## src/rtl/super_stop_watch_ctrl.sv

```systemverilog
// ---------------------------------------------------------------------------
// super_stop_watch_ctrl
//   Run/pause/clear controller and BCD time-counter chain for the eight-digit
//   stopwatch (HH MM SS hh). Prescales i_clk to a 10 ms tick, sequences
//   counting with a small FSM and drives digit nibbles d7..d0 to the two
//   four-digit scan displays (d3..d0 -> display 0, d7..d4 -> display 1).
//
// Parameters
//   TICK_DIV      clock cycles per 10 ms tick (>= 2)
//
// Ports
//   i_clk         system clock, rising edge
//   i_reset       asynchronous, active-high reset
//   i_start_stop  debounced level; rising edge toggles run/pause
//   i_clr         debounced level; high forces IDLE and zeroes digits
//   i_lap         debounced level; rising edge toggles lap freeze
//   o_d7..o_d0    BCD digits (hours, minutes, seconds, hundredths)
//   o_running     high in RUN
//   o_ovf         high in FULL (saturated at 99:59:59.99)
//   o_lap_active  high while displayed digits are frozen
//
// Build option
//   STOP_WATCH_LAP_EN  when defined, adds the lap-freeze snapshot; otherwise
//                      i_lap is ignored and o_lap_active is tied low.
//
// state   | meaning
// S_IDLE  | cleared, digits zero, prescaler zero
// S_RUN   | prescaler running, chain increments on tick
// S_PAUSE | prescaler and digits held
// S_FULL  | saturated at 99:59:59.99, only clr exits
// ---------------------------------------------------------------------------
module super_stop_watch_ctrl #(
  parameter int TICK_DIV = 1000000
) (
  input  logic       i_clk,
  input  logic       i_reset,
  input  logic       i_start_stop,
  input  logic       i_clr,
  input  logic       i_lap,
  output logic [3:0] o_d7,
  output logic [3:0] o_d6,
  output logic [3:0] o_d5,
  output logic [3:0] o_d4,
  output logic [3:0] o_d3,
  output logic [3:0] o_d2,
  output logic [3:0] o_d1,
  output logic [3:0] o_d0,
  output logic       o_running,
  output logic       o_ovf,
  output logic       o_lap_active
);

  typedef enum logic [1:0] {S_IDLE, S_RUN, S_PAUSE, S_FULL} state_t;

  localparam int PW = (TICK_DIV > 2) ? $clog2(TICK_DIV) : 1;
  localparam logic [PW-1:0] PRESC_TC = PW'(TICK_DIV - 1);
  // Wrap value of each digit, index 0 = hundredths units.
  localparam logic [7:0][3:0] DIG_MAX = {4'd9, 4'd9, 4'd5, 4'd9, 4'd5, 4'd9, 4'd9, 4'd9};

  state_t           r_state, w_next;
  logic [PW-1:0]    r_presc;
  logic [7:0][3:0]  r_dig;
  logic [7:0][3:0]  w_dig_inc;
  logic [7:0][3:0]  w_disp;
  logic             r_ss_prev, r_lap_prev;
  logic             w_ss_edge, w_tick, w_sat;

  assign w_ss_edge = i_start_stop & ~r_ss_prev;
  assign w_tick    = (r_state == S_RUN) && (r_presc == PRESC_TC);

  // Ripple increment: a digit advances only when every lower digit wraps.
  // w_sat flags that all digits sit at their maximum (99:59:59.99).
  always_comb begin
    logic carry;
    carry     = 1'b1;
    w_dig_inc = r_dig;
    for (int i = 0; i < 8; i++) begin
      if (carry) begin
        if (r_dig[i] == DIG_MAX[i]) begin
          w_dig_inc[i] = 4'd0;
        end else begin
          w_dig_inc[i] = r_dig[i] + 4'd1;
          carry        = 1'b0;
        end
      end
    end
    w_sat = carry;
  end

  always_comb begin
    w_next = r_state;
    if (i_clr) begin
      w_next = S_IDLE;
    end else begin
      case (r_state)
        S_IDLE:  if (w_ss_edge) w_next = S_RUN;
        // Saturation wins over a coincident start edge.
        S_RUN:   if (w_tick && w_sat) w_next = S_FULL;
                 else if (w_ss_edge)  w_next = S_PAUSE;
        S_PAUSE: if (w_ss_edge) w_next = S_RUN;
        default: w_next = S_FULL;
      endcase
    end
  end

  always_ff @(posedge i_clk or posedge i_reset) begin
    if (i_reset) begin
      r_state    <= S_IDLE;
      // Prev registers reset high so a button held through reset is no edge.
      r_ss_prev  <= 1'b1;
      r_lap_prev <= 1'b1;
    end else begin
      r_state    <= w_next;
      r_ss_prev  <= i_start_stop;
      r_lap_prev <= i_lap;
    end
  end

  always_ff @(posedge i_clk or posedge i_reset) begin
    if (i_reset) begin
      r_presc <= '0;
      r_dig   <= '0;
    end else if (i_clr) begin
      r_presc <= '0;
      r_dig   <= '0;
    end else if (r_state == S_RUN) begin
      r_presc <= w_tick ? '0 : r_presc + 1'b1;
      if (w_tick && !w_sat) r_dig <= w_dig_inc;
    end else if (r_state == S_IDLE) begin
      r_presc <= '0;
    end
  end

`ifdef STOP_WATCH_LAP_EN
  logic            r_lap_hold;
  logic [7:0][3:0] r_snap;
  logic            w_lap_edge;

  assign w_lap_edge = i_lap & ~r_lap_prev;

  always_ff @(posedge i_clk or posedge i_reset) begin
    if (i_reset) begin
      r_lap_hold <= 1'b0;
      r_snap     <= '0;
    end else if (i_clr || (r_state == S_RUN && w_next == S_FULL)) begin
      r_lap_hold <= 1'b0;
    end else if ((r_state == S_RUN || r_state == S_PAUSE) && w_lap_edge) begin
      r_lap_hold <= ~r_lap_hold;
      if (!r_lap_hold) r_snap <= r_dig;
    end
  end

  assign w_disp       = r_lap_hold ? r_snap : r_dig;
  assign o_lap_active = r_lap_hold;
`else
  logic w_lap_unused;
  assign w_lap_unused = r_lap_prev;
  assign w_disp       = r_dig;
  assign o_lap_active = 1'b0;
`endif

  assign o_d0      = w_disp[0];
  assign o_d1      = w_disp[1];
  assign o_d2      = w_disp[2];
  assign o_d3      = w_disp[3];
  assign o_d4      = w_disp[4];
  assign o_d5      = w_disp[5];
  assign o_d6      = w_disp[6];
  assign o_d7      = w_disp[7];
  assign o_running = (r_state == S_RUN);
  assign o_ovf     = (r_state == S_FULL);

endmodule

```

## config.mk

```make
export PLATFORM = asap7
export DESIGN_NAME = super_stop_watch_ctrl
export DESIGN_NICKNAME = d
export VERILOG_FILES = /design/src/rtl/super_stop_watch_ctrl.sv
export SDC_FILE = /design/constraint.sdc
export NUM_CORES = 1
export LEC_CHECK = 0
export ABC_AREA = 1
export CELL_PAD_IN_SITES_DETAIL_PLACEMENT = 0
export CELL_PAD_IN_SITES_GLOBAL_PLACEMENT = 1
export CORE_UTILIZATION = 45
export CORNER = TC
export DETAILED_ROUTE_END_ITERATION = 7
export DONT_BUFFER_PORTS = 1
export PLACE_DENSITY_LB_ADDON = 0.1
export SLEW_MARGIN = 10
export SYNTH_ARGS = -nofsm -noshare
export SYNTH_HDL_FRONTEND = slang
export SYNTH_SLANG_ARGS = --single-unit
```

## constraint.sdc

```tcl
# times in ps, capacitances in fF
create_clock -name i_clk -period 270 [get_ports i_clk]
set_input_delay 54 -clock i_clk [delete_from_list [all_inputs] [get_ports i_clk]]
set_output_delay 54 -clock i_clk [all_outputs]
set_load 1 [all_outputs]
```

==> summary.txt, run 1 <==
Status
  • Outcome: complete, but fails checks
  • Failing checks: negative setup slack

Placement
  • Area after DPL: between 70 and 80 um2
  • # port buffers: 0
  • Final GP Congestion: approximately 0.53
  • Place WS: -30.98 ps
  • Detail Placement HPWL: about 870 um
  • Placed Cells: 675

GRT
  • Global-route wire length before repair: approximately 1900 um
  • Pin count of the biggest net entering global routing: 30
  • GRT Total Usage: roughly 8.1%
  • Total gr overflow: 0
  • Vias in the first global route: 4136

Routing
  • DR WL M4: slightly below 70 um
  • DRC Markers: 0
  • Routed wl M3: about 620 um
  • Routed wire length: 1115 um
  • Starting DRT DRC Count: 33
  • First-pass iteration count of the detailed router: 3
  • Wire length per cell: 1.562 um
  • Final ANT Viol Nets: 0
  • Vias per cell: 5.926
  • Vias after detailed routing: between 4000 and 5000
  • DRT M2 WL: between 300 and 400 um

Setup path
  • Crit-path cells: INVx1, NOR2x1, NAND2x1, NOR2x1, NAND3x1, BUFx6f, NOR2x2, NAND2x2, AOI21x1, BUFx6f, OAI21x1
  • Largest stage delay on the critical path: around 74 ps
  • Crit Path Category: flip-flop to flip-flop
  • Largest fanout on the critical path: 8
  • Worst path slowest cell: DFFASRHQNx1
  • Crit path DAT: ~340 ps
  • Req. time, crit path: 315 ps
  • Crit. End Element: flip-flop
  • Worst setup SP type: flip-flop

Logic synthesis
  • Mapped Area: roughly 57 um2
  • Yosys reg bits: between 50 and 60
  • Cell variety after synth: 32
  • Sequential-to-total area share from yosys stat: a little over a third
  • Post-Synthesis Cells: ~440
  • Mean Syn Cell Area: about 0.13 um2
  • Synth warnings: 1

Timing
  • Hold Fails Final Rpt: 0
  • Relative slew margins: 73.93%
  • Setup slack after layout: -26.13 ps
  • Final Cycle Share: 109.7%
  • Total negative slack: -724.8 ps
  • F_max: 3377 MHz
  • Slew Limit Fails: 0
  • RSZ-0062 raised after global routing: yes
  • Slew @ Worst Pin: between 80 and 90 ps
  • Setup violators final: 46
  • Crit path time final: 296.1 ps
  • Setup Skew: ~4.5 ps

Finish
  • Post-route cell area: approximately 77 um2
  • Fraction of layout cells with a size suffix above 1: about 41%
  • Fin util: approximately three fifths
  • Most frequent cells in the layout: 119 x BUFx3, 55 x DFFASRHQNx1, 55 x TIEHIx1
  • Area growth syn-to-layout: 33.18%
  • Fillers: approximately 710
  • Finished Layout Cells: a little over 700
  • Most common cell after layout, fill and taps aside: BUFx3
  • NumNets Final: 636
  • Ant diodes: 0

Clock network
  • Clock sinks: 55
  • Deepest clock path buffer count: 2
  • Clock transition at path regs: 30 ps
  • CTS root buffer: BUFx4
  • CTS H-Tree Depth: 2
  • TritonCTS Buffers: 5
  • TritonCTS clock tree: built
  • Clock Latency Late Sink: just over 60 ps

Floorplan
  • # rows: around 40
  • Die width: about 13 um
  • Die area: about 180 um2
  • IO Count: 40
  • Initial core utilization: 46.22%
  • Core area: roughly 120 um2
  • Die Height: about 13 um

Power and ir drop
  • Pleak: 71.53 nW
  • Maximum VDD drop: ~0.0056 V
  • P per Cell Area: approximately 5300 nW/um2

Flow run
  • Max_cap viols: 0

Hold path
  • Hold/Removal Path Class: input pin to asynchronous set/reset pin
## state kept, by name (all words and copies together) (netlist names)
name and cells:
r_state 2, o_d1 4, o_d7 4, o_d2 4, o_d6 4, o_d5 4
r_ss_prev 1, o_d3 4, o_d0 4, o_d4 4, r_presc 20
## Yosys cell counts, drive strengths merged
cell / instances / area share (%)
AND4: 3 / 0.53
NOR3: 3 / 0.84
OAI22: 5 / 1.3
AO21: 20 / 3.0
OA21: 15 / 2.7
NAND2: 72 / 12
OR3: 9 / 1.4
OAI21: 28 / 5.7
XOR2: 8 / 2.2
DFFASRHQN: 55 / 36
AOI21: 12 / 2.4
INV: 68 / 5.7
OR4: 2 / 0.36
TIELO: 1 / 0.076
NAND3: 16 / 4.9
BUF: 12 / 1.9
OA211: 6 / 1.2
NOR2: 57 / 9.6
AND3: 22 / 3.3
TIEHI: 1 / 0.076
AND2: 27 / 4.1
XNOR2: 2 / 0.56
## worst max-delay path, delay by kind of cell, from the launching register on
kind	cells	cell delay, ps
and+or+nand+nor	6	102
AOI/OAI and AO/OA	2	30
DFF	1	74
buffers and inverters	3	70
## through the flow
stage	hold slack [ps]	power, mW
3_5_place_dp	43.89	0.2792
3_3_place_gp	43.91	0.2782
5_1_grt	0.6006	0.4266
4_1_cts	1.922	0.4080
2_1_floorplan	43.62	0.2510
6_report	3.088	0.4065
## cells by family (layout without fill, tap and decap cells)
| kind of cell | Yosys count | count (layout) | synth area share, % |
|---|---|---|---|
| AOI/OAI and AO/OA | 86 | 86 | 16.31 |
| xor gates and xnor gates | 10 | 10 | 2.790 |
| buffers and inverters | 80 | 214 | 7.636 |
| DFF | 55 | 55 | 36.28 |
| other | 2 | 56 | 0.1522 |
| and+or+nand+nor | 211 | 211 | 36.83 |
## path summary, 6_finish.rpt
| check | from | end | slack [ps] | cells after the start |
|---|---|---|---|---|
| worst max-delay path | r_presc[6] | o_d3[2] | -26 | 11 |
| worst min-delay path | i_reset | o_d7[2] | 3 | 2 |
| worst max register to register | r_presc[6] | o_d3[2] | -26 | 11 |
| worst min register to register | o_d3[1] | o_d3[1] | 71 | 2 |
| max in group asynchronous | i_reset | r_presc[14] | 189 | 3 |
| min in group i_clk | i_clr | o_d4[0] | 8 | 3 |
## routing by layer
metal / up-vias / part of all wire, % / track usage, %
M7: - / 0 / 0
M6: 0 / 0 / 0
M5: 0 / 3.0 / 1.925
M4: 34 / 6.1 / 2.350
M3: 139 / 56 / 18.69
M2: 2339 / 35 / 16.08
M1: 1719 / - / -
## area by class of cell
type	count	area [um2]	share of cell area, %
Clock buffer	6	0.5832	0.7619
Clock inverter	2	0.1458	0.1905
Inverter	68	3.397	4.438
Multi-Input combinational cell	307	33.72	44.06
Sequential cell	55	20.85	27.24
Tap cell	82	2.391	3.124
Tie cell	56	2.449	3.200
Timing Repair Buffer	138	13.01	16.99
## repair_timing
item,4_1_cts,5_1_grt
hold buffers,4,0
pin swaps,38,27
endpoints found under the hold margin,23,0
setup buffers,15,11
gates cloned,1,0
endpoints found under the setup margin,51,53
gates resized for setup,17,9
## report_power, final
part / internal (mW) / switching (mW) / total [mW]
Sequential: 0.153 / 0.00732 / 0.160
Clock: 0.0406 / 0.0786 / 0.119
Combinational: 0.0543 / 0.0727 / 0.127
Total: 0.248 / 0.159 / 0.407
Power figures use the tool's default switching activity.
==> run 2: changes to the inputs <==
ABC_AREA = unset   (was 1)
clock period = 290 ps   (was 270 ps; I/O delays follow)
==> summary.txt, run 2 <==
Power and ir drop
  • Comb power frac: 11.5%
  • P_int: 0.1708 mW
  • Net Sw Frac: roughly a third
  • Total power: 0.2629 mW
  • Pleak: between 60 and 70 nW
  • Reg power frac: 47.4%
  • Maximum VDD drop: 0.002596 V
  • P_sw: between 0.09 and 0.1 mW
  • Clk pwr share: 41.1%
  • P per Cell Area: approximately 3900 nW/um2

Logic synthesis
  • Yosys reg bits: between 50 and 60
  • Post-Synthesis Cells: about 370
  • Synth area leader: DFFASRHQNx1
  • Synth top area share: 41.38%
  • Main area contributors after synthesis: DFFASRHQNx1 41%, OR4x1 4.9%, OR3x1 4.5%
  • Dominant register cell in the synthesized netlist: DFFASRHQNx1
  • Sequential-to-total area share from yosys stat: between 40% and 50%
  • Count leader, synth: DFFASRHQNx1
  • Mean Syn Cell Area: 0.1366 um2
  • Cell variety after synth: 34
  • Mapped Area: between 50 and 60 um2
  • Synth warnings: 1
  • Synth cell count leaders: 55 x DFFASRHQNx1, 34 x INVx1, 26 x OR3x1
  • Ys async rst share: 100.0%

Setup path
  • Worst setup SP type: flip-flop
  • CP most frequent cell: OR4x1
  • Worst path slowest cell: DFFASRHQNx1
  • Crit. End Element: flip-flop
  • Largest fanout on the critical path: 4
  • Req. time, crit path: 339 ps
  • CP bufs+invs: 1
  • Crit Path Category: flip-flop to flip-flop
  • Crit-path cells: OR4x1, BUFx3, OR4x1, OR3x1, OR4x1, XOR2x2, AND2x2
  • Crit path DAT: roughly 380 ps
  • Largest stage delay on the critical path: around 71 ps
  • Critical path's top delay family: simple AND/OR/NAND/NOR gates

Timing
  • Hold slack: -11.46 ps
  • Relative slew margins: between 50% and 60%
  • Setup violators final: slightly above 50
  • Slew Limit Fails: 0
  • Setup slack after layout: -36.66 ps
  • Final Cycle Share: 112.6%
  • Crit path time final: 326.7 ps
  • Setup Skew: approximately 8 ps
  • Hold Fails Final Rpt: 6
  • RSZ-0062 raised after global routing: yes
  • Total negative slack: -1272 ps
  • Slew @ Worst Pin: roughly 130 ps
  • F_max: 3061 MHz

Floorplan
  • Die width: 12.58 um
  • Initial core utilization: between 40% and 50%
  • # rows: 38
  • Die Height: roughly 13 um
  • Die area: between 150 and 200 um2
  • Core area: between 100 and 150 um2
  • IO Count: 40

Finish
  • Area growth syn-to-layout: 34.90%
  • Post-route cell area: 67.97 um2
  • Fillers: approximately 610
  • Multi-input logic area: around 27 um2
  • Ant diodes: 0
  • Fraction of layout cells with a size suffix above 1: between 40 and 50%
  • Most common cell after layout, fill and taps aside: BUFx3
  • Most frequent cells in the layout: 127 x BUFx3, 55 x DFFASRHQNx1, 55 x TIEHIx1
  • NumNets Final: 560
  • Register Area: around 21 um2
  • Number of flip-flops in the largest register: 20
  • Reg with most FFs: r_presc

GRT
  • Vias in the first global route: ~3800
  • Total gr overflow: 0
  • Pin count of the biggest net entering global routing: 30
  • Global-route wire length before repair: ~1800 um
  • GRT Total Usage: roughly 8.3%

Routing
  • Starting DRT DRC Count: between 70 and 80
  • DRT M2 WL: 415 um
  • Routed wl M3: roughly 560 um
  • DRC Markers: 0
  • Wire length per cell: roughly 1.7 um
  • Vias after detailed routing: between 4000 and 5000
  • DR WL M4: 61 um
  • Final ANT Viol Nets: 0
  • First-pass iteration count of the detailed router: 3
  • Vias per cell: about 6.5
  • Routed wire length: 1065 um

Hold path
  • Hold/Removal Path Class: input pin to flip-flop

Clock network
  • CTS root buffer: BUFx2
  • TritonCTS clock tree: built
  • Deepest clock path buffer count: 2
  • TritonCTS Buffers: 5
  • Clock Latency Late Sink: 61 ps
  • Clock sinks: 55
  • CTS H-Tree Depth: 2
  • CTS Hold Bufs: 5
  • Clock transition at path regs: 49 ps

Status
  • Failing checks: negative hold slack, negative setup slack
  • Outcome: complete, but fails checks

Placement
  • Final GP Congestion: 0.5191
  • Area after DPL: about 65 um2
  • # port buffers: 0
  • Detail Placement HPWL: approximately 830 um

Flow run
  • Max_cap viols: 0
[run 2: area by class of cell]
class,instances,share of cell area (%)
Multi-Input combinational cell,250,39.15
Tie cell,56,3.604
Clock buffer,7,0.9438
Clock inverter,1,0.1287
Timing Repair Buffer,142,19.03
Inverter,45,3.218
Sequential cell,55,30.67
Tap cell,76,3.260
[run 2: final timing paths]
check / from / to / slack, ps / cells past startpoint
hold reg to reg: r_presc[15] / r_presc[15] / 72 / 2
hold / removal: i_clr / r_state[1] / -11 / 1
max in group asynchronous: i_reset / r_presc[4] / 181 / 3
setup reg to reg: r_presc[3] / r_presc[19] / -37 / 7
min in group asynchronous: i_reset / r_presc[10] / 18 / 2
setup / recovery: r_presc[3] / r_presc[19] / -37 / 7
[run 2: power groups by stage]
| stage | Combinational, mW | Clock [mW] | Sequential, mW |
|---|---|---|---|
| after CTS | 0.0301 | 0.111 | 0.125 |
| after floorplan | 0.0218 | 0 | 0.131 |
| after global routing | 0.0325 | 0.116 | 0.125 |
| final | 0.0303 | 0.108 | 0.125 |
| after detailed placement | 0.0278 | 0 | 0.130 |
| after global placement | 0.0276 | 0 | 0.130 |
[run 2: cells by family after synthesis]
family	count (synthesis)	synth area share (%)
other	2	0.1736
and+or+nand+nor	165	30.90
DFF	55	41.38
buffers and inverters	62	7.031
xor gates and xnor gates	12	3.906
AOI/OAI and AO/OA	73	16.61
[run 2: layer usage]
metal / vias to the layer above / global-route usage (%) / share of wire (%)
M1: 1611 / - / -
M2: 2301 / 18.23 / 39
M3: 159 / 18.22 / 53
M4: 28 / 1.701 / 5.7
M5: 0 / 1.781 / 2.5
M6: 0 / 0 / 0
M7: - / 0 / 0
[run 2: timing repair]
action                                 in CTS  in global routing
resized for setup                          11                  1
endpoints found under the hold margin      18                  9
pin swaps                                  45                 16
setup endpoints to repair                  51                 53
setup buffers                              10                  5
[run 2: worst reg2reg max path: stages (launching register included)]
cell	delay [ps]
DFFASRHQNx1	71
OR4x1	48
BUFx3	28
OR4x1	46
OR3x1	35
OR4x1	37
XOR2x2	34
AND2x2	19
[run 2: through the flow]
| stage | util, % | setup slack (ps) | cells | hold WS (ps) |
|---|---|---|---|---|
| 4_1_cts | 62.46 | -40.13 | 627 | -17.88 |
| 2_1_floorplan | - | -49.41 | 423 | 47.62 |
| 6_report | 62.92 | -36.66 | 632 | -11.46 |
| 3_3_place_gp | 60.24 | -38.78 | 605 | 47.78 |
| 5_1_grt | 62.92 | -44.38 | 632 | -16.72 |
| 3_5_place_dp | 60.24 | -42.19 | 605 | 47.77 |
==> run 3: changes to the inputs <==
CTS_BUF_LIST = BUFx4_ASAP7_75t_R   (was unset)
==> summary.txt, run 3 (synthesis gave the netlist of run 2 again) <==
Routing
  • First-pass iteration count of the detailed router: 3
  • Vias after detailed routing: approximately 4000
  • Routed wire length: around 1100 um
  • Starting DRT DRC Count: 64
  • Final ANT Viol Nets: 0
  • DRC Markers: 0
  • Vias per cell: around 6.5
  • Wire length per cell: about 1.7 um

Status
  • Failing checks: negative hold slack, negative setup slack
  • Outcome: complete, but fails checks

Finish
  • Post-route cell area: between 60 and 70 um2
  • Multi-input logic area: between 20 and 30 um2
  • Fin util: between 60% and 70%
  • Number of flip-flops in the largest register: 20
  • Reg with most FFs: r_presc
  • NumNets Final: 557
  • Fraction of layout cells with a size suffix above 1: 41.77%
  • Most frequent cells in the layout: 126 x BUFx3, 55 x DFFASRHQNx1, 55 x TIEHIx1
  • Register Area: between 20 and 25 um2
  • Ant diodes: 0
  • Most common cell after layout, fill and taps aside: BUFx3
  • Fillers: roughly 610
  • Area growth syn-to-layout: 35.13%

Placement
  • Area after DPL: between 60 and 70 um2
  • # port buffers: 0
  • Final GP Congestion: ~0.52
  • Detail Placement HPWL: 826.7 um

Timing
  • Slew @ Worst Pin: ~130 ps
  • Setup violators final: slightly above 50
  • RSZ-0062 raised after global routing: yes
  • Setup slack after layout: -36.29 ps
  • Total negative slack: -1212 ps
  • Crit path time final: roughly 330 ps
  • Relative slew margins: 58.65%
  • Final Cycle Share: 112.5%
  • F_max: approximately 3000 MHz
  • Hold slack: -6.259 ps
  • Slew Limit Fails: 0
  • Setup Skew: between 5 and 6 ps
  • Hold Fails Final Rpt: 6

Setup path
  • Largest fanout on the critical path: 7
  • Worst setup SP type: flip-flop
  • Crit path DAT: 383 ps
  • Depth of the worst register-to-register path: 6
  • Crit Path Category: flip-flop to flip-flop
  • Req. time, crit path: around 350 ps
  • Crit. End Element: flip-flop

Clock network
  • Clock Latency Late Sink: 60 ps
  • CTS H-Tree Depth: 2
  • CTS Hold Bufs: 3
  • TritonCTS Buffers: 5
  • CTS root buffer: BUFx4
  • Clock sinks: between 50 and 60
  • Clock transition at path regs: roughly 30 ps
  • Deepest clock path buffer count: 2
  • TritonCTS clock tree: built

Flow run
  • Max_cap viols: 0

Floorplan
  • IO Count: 40
  • # rows: 38
  • Core area: 108.0 um2
  • Die area: 158.3 um2
  • Initial core utilization: 46.64%
  • Die Height: ~13 um
  • Die width: roughly 13 um

GRT
  • Pin count of the biggest net entering global routing: 30
  • GRT Total Usage: 8.212%
  • Total gr overflow: 0
  • Global-route wire length before repair: 1763 um
  • Vias in the first global route: between 3000 and 4000

Power and ir drop
  • P per Cell Area: around 4000 nW/um2
  • Pleak: about 68 nW
  • Maximum VDD drop: ~0.0025 V

Hold path
  • Hold/Removal Path Class: input pin to flip-flop
  • Worst hold path stage count: 1
-- run 3: critical path, cell delays in order, from the launching register on --
cell and delay, ps:
DFFASRHQNx1 74, INVx2 12, OR4x1 48, OR5x1 71, OA211x2 53, OR2x2 29, OA211x2 34
-- run 3: what timing repair did --
item / in CTS / in global routing
pin swaps: 42 / 24
endpoints found under the hold margin: 8 / 6
gates cloned: 0 / 0
resized for setup: 11 / 5
endpoints found under the setup margin: 51 / 53
setup buffers: 10 / 4
-- run 3: cell type report --
class | instances | area share [%]
clock buffer | 6 | 0.8994
clock inverter | 2 | 0.2141
inverter | 45 | 3.212
multi-input combinational | 250 | 39.38
sequential | 55 | 30.62
tap | 76 | 3.255
tie | 56 | 3.597
timing repair buffer | 139 | 18.82
-- run 3: final timing paths --
kind | from | end | slack (ps)
max | o_d4[2] | o_d2[0] | -36
min in group asynchronous | i_reset | r_presc[10] | 4
min reg2reg | r_presc[15] | r_presc[15] | 73
max reg2reg | o_d4[2] | o_d2[0] | -36
min | i_clr | r_state[1] | -6
max in group asynchronous | i_reset | r_presc[4] | 198
-- run 3: power by group --
part           switching, mW  internal, mW  total (mW)
sequential           0.00128         0.124       0.125
combinational         0.0199        0.0106      0.0306
clock                 0.0702        0.0402       0.110
-- run 3: per-stage QoR --
step / cells / setup slack (ps) / total power, mW
after floorplan: 423 / -49.41 / 0.1525
after global placement: 605 / -38.78 / 0.1574
after detailed placement: 605 / -42.19 / 0.1575
after CTS: 625 / -34.88 / 0.2689
after global routing: 629 / -41.42 / 0.2768
final: 629 / -36.29 / 0.2663
-- run 3: metal layers --
layer,vias up,track usage (%),wire length [um]
M1,1605,-,-
M2,2312,18.20,416
M3,174,18.17,561
M4,28,1.775,55
M5,0,1.578,25
M6,0,0,0
M7,-,0,0
